### config.mk
export PLATFORM = ihp-sg13g2
export DESIGN_NAME = tt_scan_ctrl
export DESIGN_NICKNAME = d
export VERILOG_FILES = /design/src/rtl/tt_scan_ctrl_pkg.sv /design/src/rtl/tt_self_dual_chk.sv /design/src/rtl/tt_scan_ctrl.sv
export SDC_FILE = /design/constraint.sdc
export NUM_CORES = 1
export LEC_CHECK = 0
export ABC_AREA = 1
export BUFFER_PORTS_ARGS = -buffer_cell sg13g2_buf_2
export CAP_MARGIN = 10
export CORE_ASPECT_RATIO = 1.1
export CORE_UTILIZATION = 48
export DETAILED_ROUTE_END_ITERATION = 8
export GPL_TIMING_DRIVEN = 0
export PLACE_DENSITY = 0.68
export SLEW_MARGIN = 20
export SYNTH_ARGS = -nofsm -noshare
export SYNTH_HDL_FRONTEND = slang
export SYNTH_SLANG_ARGS = --single-unit
### constraint.sdc
create_clock -name clk -period 2.6 [get_ports clk]
set_clock_uncertainty 0.05 [all_clocks]
set_input_delay 0.26 -clock clk [delete_from_list [all_inputs] [get_ports clk]]
set_output_delay 0.26 -clock clk [all_outputs]
set_load 0.01 [all_outputs]
### src/rtl/tt_scan_ctrl_pkg.sv
// Shared types and helpers for the exhaustive truth-table scan controller
// and the classification harness that reuses the self-dual checker.
package tt_scan_ctrl_pkg;

   typedef enum logic [1:0] {
      StIdle,
      StScan,
      StCheck,
      StDone
   } scan_state_e;

   localparam int unsigned N_IN_DEF = 7;
   localparam int unsigned TT_W     = 2 ** N_IN_DEF;
   localparam int unsigned CNT_W    = N_IN_DEF + 1;

   // Largest table the fold helper accepts; narrower tables are zero-extended.
   localparam int unsigned MAX_N_IN = 10;
   localparam int unsigned MAX_TT_W = 2 ** MAX_N_IN;

   // f is self-dual iff every complementary pair (i, w-1-i) holds opposite values.
   function automatic logic self_dual_fold(input logic [MAX_TT_W-1:0] tt,
                                           input int unsigned         w);
      logic                sd;
      logic [MAX_N_IN-1:0] lo;
      logic [MAX_N_IN-1:0] hi;
      sd = (w != 0);
      lo = '0;
      hi = '0;
      for (int unsigned i = 0; i < MAX_TT_W; i++) begin
         if (i < w) begin
            lo = MAX_N_IN'(i);
            hi = MAX_N_IN'(w - 1 - i);
            sd = sd & (tt[lo] ^ tt[hi]);
         end
      end
      return sd;
   endfunction

endpackage

### src/rtl/tt_self_dual_chk.sv
// Combinational self-duality check over a complete truth table.
module tt_self_dual_chk #(
   parameter int unsigned W = 128
) (
   input  logic [W-1:0] tt,
   output logic         self_dual
);
   import tt_scan_ctrl_pkg::*;

   logic [MAX_TT_W-1:0] tt_ext;

   always_comb begin
      tt_ext = '0;
      tt_ext[W-1:0] = tt;
   end

   assign self_dual = self_dual_fold(tt_ext, W);

endmodule

### src/rtl/tt_scan_ctrl.sv
// Drives an N-input combinational network through every input vector, captures its
// truth table and reports onset count and self-duality over a valid/ready result port.
module tt_scan_ctrl
   import tt_scan_ctrl_pkg::*;
#(
   parameter int unsigned N_IN   = N_IN_DEF,
   parameter int unsigned SETTLE = 0
) (
   input  logic                   clk,
   input  logic                   rst_n,
   input  logic                   start,
   input  logic                   abort,
   output logic                   busy,
   output logic [N_IN-1:0]        x_out,
   input  logic                   f_in,
   output logic                   res_valid,
   input  logic                   res_ready,
   output logic [(1<<N_IN)-1:0]   res_tt,
   output logic [N_IN:0]          res_ones,
   output logic                   res_self_dual
);

   localparam int unsigned TtW = 1 << N_IN;
   localparam int unsigned CntW = N_IN + 1;
   localparam logic [3:0] SettleInit = 4'(SETTLE);
   localparam logic [N_IN-1:0] IdxLast = {N_IN{1'b1}};

   scan_state_e     state_q, state_d;
   logic [N_IN-1:0] idx_q, idx_d;
   logic [3:0]      settle_q, settle_d;
   logic [TtW-1:0]  acc_q, acc_d;
   logic [CntW-1:0] ones_q, ones_d;
   logic [TtW-1:0]  res_tt_q, res_tt_d;
   logic [CntW-1:0] res_ones_q, res_ones_d;
   logic            res_sd_q, res_sd_d;
   logic            res_valid_q, res_valid_d;
   logic            acc_self_dual;

   tt_self_dual_chk #(
      .W (TtW)
   ) u_sd_chk (
      .tt        (acc_q),
      .self_dual (acc_self_dual)
   );

   always_comb begin
      state_d     = state_q;
      idx_d       = idx_q;
      settle_d    = settle_q;
      acc_d       = acc_q;
      ones_d      = ones_q;
      res_tt_d    = res_tt_q;
      res_ones_d  = res_ones_q;
      res_sd_d    = res_sd_q;
      res_valid_d = res_valid_q;

      case (state_q)
         StIdle: begin
            if (start) begin
               state_d  = StScan;
               idx_d    = '0;
               settle_d = SettleInit;
               acc_d    = '0;
               ones_d   = '0;
            end
         end
         StScan: begin
            if (abort) begin
               state_d = StIdle;
               idx_d   = '0;
            end else if (settle_q == 4'd0) begin
               // Last cycle of this vector: sample, then step x_out on the same edge.
               acc_d[idx_q] = f_in;
               ones_d       = ones_q + CntW'(f_in);
               idx_d        = idx_q + N_IN'(1);
               settle_d     = SettleInit;
               if (idx_q == IdxLast) begin
                  state_d = StCheck;
               end
            end else begin
               settle_d = settle_q - 4'd1;
            end
         end
         StCheck: begin
            if (abort) begin
               state_d = StIdle;
               idx_d   = '0;
            end else begin
               res_tt_d    = acc_q;
               res_ones_d  = ones_q;
               res_sd_d    = acc_self_dual;
               res_valid_d = 1'b1;
               state_d     = StDone;
            end
         end
         StDone: begin
            if (res_ready) begin
               res_valid_d = 1'b0;
               state_d     = StIdle;
            end
         end
         default: begin
            state_d     = StIdle;
            idx_d       = '0;
            res_valid_d = 1'b0;
         end
      endcase
   end

   always_ff @(posedge clk or negedge rst_n) begin
      if (!rst_n) begin
         state_q     <= StIdle;
         idx_q       <= '0;
         settle_q    <= '0;
         acc_q       <= '0;
         ones_q      <= '0;
         res_tt_q    <= '0;
         res_ones_q  <= '0;
         res_sd_q    <= 1'b0;
         res_valid_q <= 1'b0;
      end else begin
         state_q     <= state_d;
         idx_q       <= idx_d;
         settle_q    <= settle_d;
         acc_q       <= acc_d;
         ones_q      <= ones_d;
         res_tt_q    <= res_tt_d;
         res_ones_q  <= res_ones_d;
         res_sd_q    <= res_sd_d;
         res_valid_q <= res_valid_d;
      end
   end

   assign busy          = (state_q != StIdle);
   assign x_out         = idx_q;
   assign res_valid     = res_valid_q;
   assign res_tt        = res_tt_q;
   assign res_ones      = res_ones_q;
   assign res_self_dual = res_sd_q;

endmodule

# Word-level counts from Yosys, hierarchy flattened
# Index checks and enable logic that the tools add are counted.
# totals
regBits	287
latch_bits	0
ram_bits	0
romBits	0
input_bits	6
output_inout_bits	146
elab_cells	261
memories	0
# classes
addsub	3
multipliers	0
n_div	0
magnitude_cmp	2
eq_ne	12
shift	0
mux	30
bitwise_logic	192
reduce_logical	13
# ops
operator	count
128-bit two-way mux	3
128-bit one-hot mux with 2 select lines	1
128-bit bitwise mux	1
1-bit AND	127
1-bit bitwise XOR	64
7-bit two-way mux	4
8-bit two-way mux	3
7-bit one-hot mux with 3 select lines	1
8-bit one-hot mux with 2 select lines	1
2-bit two-way mux	6
4-bit two-way mux	3
2-bit inequality test (second input constant)	6
4-bit AND reduction	3
8-bit by 1-bit adder with 8-bit output	1
7-bit by 8-bit less-than comparator with 1-bit output (second input constant)	1
2-bit one-hot mux with 4 select lines	1
4-bit one-hot mux with 2 select lines	1
7-bit by 1-bit adder with 7-bit output (second input constant)	1
1-bit demux with 7-bit select	1
7-bit equality test (second input constant)	1
7-bit by 1-bit >= comparator with 1-bit output (second input constant)	1
3-bit inequality test (second input constant)	2
3-bit AND reduction	2
2-bit nonzero test	3
other kinds (11)	14

# Longest topological paths before layout
# Gate-level depths: netlist (run 1).
# depth
depth_word	128
depth_mapped	14
mapped_depth_nobuf	10

# Modules after synthesis
# Synthesis (run 1) repeated with hierarchy kept, for this count alone.
# unflattened
hier_cells	1513
hier_area_um2	25350.8
# by_module_without_submodules
mod	n_inst	cells_each	area_per_inst_um2	seq_area_each_um2
tt_scan_ctrl	1	1353	23768.6	14059.8
tt_self_dual_chk	1	160	1582.2	0.0

# Least setup slack after synthesis (run 1)
# Ideal clock, no wire load.
# synth_timing
path_type	register to register
from	register state_q[0]
to	register acc_q[111]
arrival_ns	1.084
slack_ns	1.338
path_stages_with_launch	14
path_buffers	5
path_cell_list	dfrbpq_1 -> nand2_2 -> buf_4 -> nor2_2 -> a21oi_2 -> inv_4 -> nand2_2 -> buf_4 -> nor2_2 -> buf_8 -> buf_8 -> buf_8 -> nand2_1 -> o21ai_1
# synth_via
elab_chain_len	3
# synth_rtl
element	line_no	source
from (decl)	tt_scan_ctrl.sv:28	scan_state_e state_q, state_d;
from (signal assigned)	tt_scan_ctrl.sv:112	state_q <= StIdle;
from (signal assigned)	tt_scan_ctrl.sv:122	state_q <= state_d;
2-bit by 1-bit equality test with 1-bit output or 2-bit zero test (tied branches)	tt_scan_ctrl.sv:57	case (state_q)
2-bit inequality test (no source line) or 2-bit nonzero test (tied branches)	n/a	
4-bit AND reduction (no source line)	n/a	
to (signal assigned)	tt_scan_ctrl.sv:115	acc_q <= '0;
to (signal assigned)	tt_scan_ctrl.sv:125	acc_q <= acc_d;
to (decl)	tt_scan_ctrl.sv:31	logic [TtW-1:0] acc_q, acc_d;
# Several ways; a longest one is shown, not always the timed one.
# A chain may end at the register's enable or synchronous reset.

# Worst setup path after layout (run 1)
# layout_timing
from	register state_q[0]
to	register acc_q[81]
# The elaborated chain is that of the path after synthesis.

==> results of run 1 <==
[where the power goes]
group	total (mW)	internal, mW	switching, mW
logic	3.50	1.26	2.24
clock network	3.79	2.48	1.30
registers	7.66	7.31	0.356
[worst max-delay path by stage]
stage	slack [ns]	from	cells after the start	end
6_report	0.26	state_q[0]$_DFFE_PN0P_	17	acc_q[81]$_DFFE_PN0P_
5_1_grt	0.08	state_q[1]$_DFFE_PN0P_	9	res_tt[126]$_DFFE_PN0P_
4_1_cts	0.06	state_q[0]$_DFFE_PN0P_	17	acc_q[81]$_DFFE_PN0P_
3_5_place_dp	-0.009	abort	9	res_tt[119]$_DFFE_PN0P_
3_3_place_gp	-1.53	rst_n	1	res_tt[117]$_DFFE_PN0P_
2_1_floorplan	1.34	state_q[0]$_DFFE_PN0P_	13	acc_q[111]$_DFFE_PN0P_
[through the flow]
stage          TNS [ns]  total power, mW  setup slack, ns
3_5_place_dp    -0.0118             11.2         -0.00891
6_report              0             15.0            0.264
2_1_floorplan         0             9.38             1.34
5_1_grt               0             15.5           0.0777
4_1_cts               0             15.0           0.0592
3_3_place_gp    -391.50             10.9            -1.53
[worst min-delay path, stage by stage]
cell     delay [ns]
buf_2          0.08
nand2_1        0.04
a21oi_1        0.05
[cell usage in the layout (no fill, tap or decap), types with 14 or more instances in the layout]
master / Yosys / routed
nor2_1: 349 / 349
inv_1: 289 / 290
dfrbpq_1: 287 / 287
nand2_1: 237 / 237
a21oi_1: 232 / 232
o21ai_1: 185 / 185
buf_1: 52 / 179
buf_2: 12 / 167
buf_16: 0 / 40
mux2_1: 21 / 21
nand3_1: 14 / 14
buf_8: 5 / 14
[synth_stat cells (3+ instances only)]
library cell and instances:
buf_2 12, o21ai_1 185, buf_1 52, mux2_1 21, nand3_1 14, nand2_1 237, buf_8 5, nor2b_1 3
a21oi_1 232, nor2_2 4, dfrbpq_1 287, buf_4 13, nor3_1 10, nor2_1 349, xor2_1 9, xnor2_1 8
inv_1 289
[cell families (layout without fill, tap and decap cells)]
kind of cell | after synthesis | after routing
AND/OR/NAND/NOR | 624 | 624
XOR/XNOR | 17 | 17
flip-flops | 287 | 287
buffers and inverters | 374 | 706
multiplexers | 21 | 21
AO/OA/AOI/OAI | 422 | 422
[final cells by class]
cell class	count	share of cell area
plain buffers	82	0.0265
clock buffers	49	0.0678
clock inverters	1	0.000182
inverters	292	0.0536
multi-input cells	1084	0.304
flip-flops and latches	287	0.470
repair buffers	282	0.0778
[metal layers]
| metal | vias to the layer above | share of wire | GRT usage |
|---|---|---|---|
| Metal5 | - | 0.0056 | 0 |
| Metal4 | 42 | 0.074 | 0.0127 |
| Metal3 | 576 | 0.46 | 0.206 |
| Metal2 | 6017 | 0.46 | 0.294 |
| Metal1 | 6366 | - | - |
[repair_timing]
item / in CTS / in global routing
resized for setup: 0 / 4
setup endpoints to repair: 0 / 65
hold endpoints to repair: 0 / 0
[sequential cells by signal, indices dropped and copies added (netlist names)]
signal,cells
acc_q,128
ones_q,8
settle_q,4
res_valid,1
res_tt,128
x_out,7
res_self_dual,1
state_q,2
res_ones,8
==> impl_metrics.json, run 1 <==
{
  "cp_num_buf_inv": 10,
  "postLayoutCoreUtil": 0.572,
  "worstSetupPathType": "flop to flop",
  "tapCellCount": 0,
  "synth.ff_latch_count": 287,
  "cpPeakStageDelay_ns": 0.22,
  "crit_chain": "nand2_2, buf_4, buf_1, nor2_2, a21oi_2, inv_4, nand2_2, buf_4, buf_2, nor2_2, buf_8, buf_8, buf_2, buf_8, buf_1, nand2_1, o21ai_1",
  "period_share": 0.899,
  "syn_to_final_growth_pct": 17.1,
  "hp-class": "primary input to flop",
  "min_period_ns": 2.34,
  "drv_fanout": 0,
  "syn_area_per_cell_um2": 14.6,
  "n_antenna_cell": 0,
  "place_inst": 2027,
  "status": "complete, no violations",
  "ios": 152,
  "cp_max_fo": 8,
  "synth_mux_area_frac": 0.0149,
  "syn_nets": 1751,
  "grtUsageTotal": 0.126,
  "synthSimpleGateAreaFrac": 0.181,
  "rr_endpoint": "acc_q[81]$_DFFE_PN0P_",
  "cts_tree": "built",
  "rrSetupSlack_ns": 0.26,
  "cpMostUsedCell": "buf_8",
  "drv_slew": 0,
  "insertion_delay_ns": 0.31,
  "cts_buffer_depth": 3,
  "fillers": 2881,
  "placed_area_mm2": 0.0279,
  "coreArea_mm2": 0.0522,
  "grt_max_degree": 9,
  "die_h_um": 277,
  "syn_area_mm2": 0.0255,
  "ys_seq_area_frac": 0.550,
  "hpwl_mm": 53.9,
  "p_leak_nw": 1550,
  "cp.required_ns": 2.72,
  "nets": 2080,
  "yosysTopAreaCell": "dfrbpq_1",
  "timing.fmax_mhz": 428,
  "drt-total-wl_mm": 68.3,
  "first_pass_iters": 5,
  "wl_metal3_mm": 31.2,
  "wl_metal2_mm": 31.6,
  "first_iter_violations": 968,
  "design_area_mm2": 0.0299,
  "cp_slowest_cell": "dfrbpq_1",
  "synth.area.top_cells": "dfrbpq_1 55%, nor2_1 9.9%, a21oi_1 8.2%",
  "synth_compound_area_frac": 0.151,
  "multiInputGateArea_mm2": 0.00909,
  "cts_made_buffers": 45,
  "min_from": "f_in",
  "finalSetupViolCount": 0,
  "drc": 0,
  "r2r_start": "state_q[0]$_DFFE_PN0P_",
  "finalHoldViolations": 0,
  "gp_congestion": 0.502,
  "timing.hold.ws_ns": 0.107,
  "clk_root_buffer_cell": "buf_8",
  "synth_flop_cell": "dfrbpq_1",
  "wl_per_cell_um": 32.9,
  "metal4_length_mm": 5.05,
  "cts_hold_buf": 0,
  "grt_pass1_vias": 12778,
  "vias_per_cell": 6.26,
  "min_to": "ones_q[0]$_DFFE_PN0P_",
  "gr-total-overflow": 0,
  "netlist.area_leader.share": 0.550,
  "ys_warn_count": 1,
  "grt_pass1_wl_mm": 99.1,
  "worst_pin_slew_ns": 0.380,
  "synth_comb_area_leader": "simple AND/OR/NAND/NOR gates",
  "hold_depth": 3,
  "register_area_mm2": 0.0141,
  "cts-htree-levels": 3,
  "synth_cell_types": 26,
  "fp-row-count": 63,
  "clk_pin_slew_ns": 0.03,
  "route.vias.total": 13001,
  "power_density_mw_per_mm2": 500,
  "cts.sinks": 287,
  "synthXorXnorAreaFrac": 0.00966,
  "ir_worst_vdd_v": 0.0196,
  "rsz0062_at_grt": "no",
  "stdcell_count": 2077,
  "max_slew_margin": 0.848,
  "drv_cap": 0,
  "cts_post_setup_buffers_inserted": 0,
  "end_kind": "flop",
  "die_w_um": 255,
  "arrival_ns": 2.45,
  "syn_inst": 1745,
  "drive_above_1_share": 0.117,
  "setup.worst_path.start_class": "flop",
  "cp_top_family": "buffers and inverters",
  "antenna_left": 0,
  "io_buffer_count": 151,
  "die-area_mm2": 0.0706,
  "r2r_cells": 17,
  "initial_core_util": 0.489,
  "grt_antenna_before_repair": 0
}
Power figures use the tool's default switching activity.
==> run 2: changes to the inputs <==
--- a/config.mk
+++ b/config.mk
@@ -5,7 +5,7 @@
 export SDC_FILE = /design/constraint.sdc
 export NUM_CORES = 1
 export LEC_CHECK = 0
-export ABC_AREA = 1
+export ABC_AREA = 0
 export BUFFER_PORTS_ARGS = -buffer_cell sg13g2_buf_2
 export CAP_MARGIN = 10
 export CORE_ASPECT_RATIO = 1.1
==> run 2 against run 1 <==
Effect of this change: hold slack improved by 0.014 ns; first-iteration DRC count decreased by 1.0%; sequential power decreased by 20%; power decreased by 28%; non-clock buffer count increased by 10; global-route usage decreased by 0.64 points; synthesized cell count decreased by 32%; cell area decreased by 6.2%; largest cell class unchanged; highest routed layer unchanged.
==> impl_metrics.json, run 2 <==
{
  "synth_flop_cell": "dfrbpq_1",
  "netlist.area_leader.share": 0.591,
  "cts-htree-levels": 3,
  "timing.setup.tns_ns": 0,
  "cts_post_setup_buffers_inserted": 0,
  "hpwl_mm": 47.1,
  "r2r_start": "settle_q[0]$_DFFE_PN0P_",
  "layout_commonest_cell": "o21ai_1",
  "finalHoldViolations": 0,
  "synth_cell_types": 31,
  "place_inst": 1461,
  "die_w_um": 247,
  "min_to": "ones_q[1]$_DFFE_PN0P_",
  "grt_antenna_before_repair": 0,
  "syn_area_per_cell_um2": 20.0,
  "antenna_left": 0,
  "ys_warn_count": 1,
  "ir_worst_vdd_v": 0.00569,
  "drv_cap": 0,
  "n_antenna_cell": 0,
  "setup.worst_path.start_class": "flop",
  "arrival_ns": 2.52,
  "max_slew_margin": 0.759,
  "syn_area_mm2": 0.0238,
  "syn_nets": 1195,
  "synth.ff_latch_count": 287,
  "worstSetupPathType": "flop to flop",
  "worst_pin_slew_ns": 0.605,
  "tapCellCount": 0,
  "gr-total-overflow": 0,
  "syn_inst": 1189,
  "first_pass_iters": 4,
  "grt_pass1_vias": 10963,
  "cts_tree": "built",
  "die_h_um": 268,
  "ys_seq_area_frac": 0.591,
  "grt_max_degree": 9,
  "finalSetupViolCount": 0,
  "grt_pass1_wl_mm": 88.3,
  "r2r_cells": 11,
  "insertion_delay_ns": 0.31,
  "cp.required_ns": 2.71,
  "io_buffer_count": 151,
  "min_period_ns": 2.42,
  "rsz0062_at_grt": "no",
  "ios": 152,
  "fillers": 2491,
  "synth.area.top_cells": "dfrbpq_1 59%, o21ai_1 11%, mux2_1 10%",
  "clk_root_buffer_cell": "buf_8",
  "cts_buffer_depth": 3,
  "synthTopCellsByCount": "294 x o21ai_1, 287 x dfrbpq_1, 137 x a21oi_1, 137 x mux2_1, 73 x buf_1",
  "wl_per_cell_um": 40.2,
  "crit_start": "settle_q[0]$_DFFE_PN0P_",
  "fp-row-count": 61,
  "nets": 1514,
  "grtUsageTotal": 0.119,
  "layout_common_cells": "294 x o21ai_1, 287 x dfrbpq_1, 194 x buf_1",
  "initial_core_util": 0.487,
  "vias_per_cell": 7.22,
  "stdcell_count": 1511,
  "cts_hold_buf": 0,
  "drc": 0,
  "yosysTopAreaCell": "dfrbpq_1",
  "syn_to_final_growth_pct": 18.0,
  "hold_depth": 3,
  "drv_fanout": 0,
  "die-area_mm2": 0.0663,
  "rr_endpoint": "acc_q[100]$_DFFE_PN0P_",
  "cts_made_buffers": 45,
  "timing.fmax_mhz": 414,
  "drv_slew": 0,
  "first_iter_violations": 958,
  "status": "complete, no violations",
  "hp-class": "primary input to flop",
  "coreArea_mm2": 0.0488,
  "cts.repair.resized": 0,
  "cts.sinks": 287,
  "cp_max_fo": 8,
  "rrSetupSlack_ns": 0.18,
  "route.vias.total": 10906,
  "power_density_mw_per_mm2": 383,
  "drive_above_1_share": 0.159,
  "gp_congestion": 0.560,
  "synth.most_common_cell": "o21ai_1",
  "clk_pin_slew_ns": 0.03,
  "period_share": 0.929,
  "drt-total-wl_mm": 60.8,
  "end_kind": "flop",
  "timing.hold.ws_ns": 0.121,
  "min_from": "f_in",
  "p_leak_nw": 1490,
  "power_mw": 10.7
}
[run 2: cell types whose count changed after synthesis, moves of 11 or more]
cell     change
xor2_1      +36
nand4_1     +11
o21ai_1    +109
buf_1       +21
nor2_1     -316
mux2_1     +116
buf_4       -12
nand2_1    -202
or2_1       +14
inv_1      -281
a21oi_1     -95
[run 2: metal layers]
layer   wire (µm)  vias to the layer above  GRT usage
Metal1          -                     5103          -
Metal2      27300                     5226      0.280
Metal3      27900                      559      0.193
Metal4       5360                       18     0.0132
Metal5        147                        -   0.000574
[run 2: worst max-delay path, stage by stage (launching register included)]
cell	delay (ns)
dfrbpq_1	0.18
buf_8	0.08
nor4_2	0.34
and3_1	0.22
buf_8	0.09
and2_2	0.12
buf_16	0.08
buf_1	0.22
nand2_2	0.29
buf_8	0.15
buf_1	0.26
o21ai_1	0.17
[run 2: layout make-up]
type | count | area [µm²] | share of cell area
multi-input combinational | 792 | 8690 | 0.310
sequential | 287 | 14100 | 0.501
buffer | 102 | 980 | 0.0349
inverter | 8 | 43.5 | 0.00155
timing repair buffer | 272 | 2250 | 0.0801
clock inverter | 1 | 5.44 | 0.000194
clock buffer | 49 | 2030 | 0.0722
[run 2: cells by family after synthesis]
family          Yosys count  synth area share
xor+xnor                 49            0.0299
compound gates          442             0.170
simple gates            164            0.0612
buf+inv                 110            0.0430
flops                   287             0.591
mux                     137             0.105
[run 2: worst max-delay path by stage]
| stage | endpoint |
|---|---|
| after detailed placement | acc_q[106]$_DFFE_PN0P_ |
| after global routing | acc_q[98]$_DFFE_PN0P_ |
| after global placement | res_tt[63]$_DFFE_PN0P_ |
| final | acc_q[100]$_DFFE_PN0P_ |
| after floorplan | acc_q[54]$_DFFE_PN0P_ |
| after CTS | acc_q[106]$_DFFE_PN0P_ |
[run 2: report_power, final]
part	internal (mW)	switching (mW)
Sequential	6.06	0.0363
Clock	2.48	1.28
Combinational	0.244	0.630
Total	8.78	1.95
[run 2: through the flow]
| step | util | instance area [µm²] | setup WS [ns] |
|---|---|---|---|
| detailed placement | 0.533 | 26000 | 0.270 |
| global route | 0.575 | 28100 | 0.0816 |
| floorplan | - | 23800 | 1.19 |
| CTS | 0.575 | 28100 | 0.230 |
| finish | 0.575 | 28100 | 0.185 |
| global placement | 0.515 | 25100 | -1.39 |
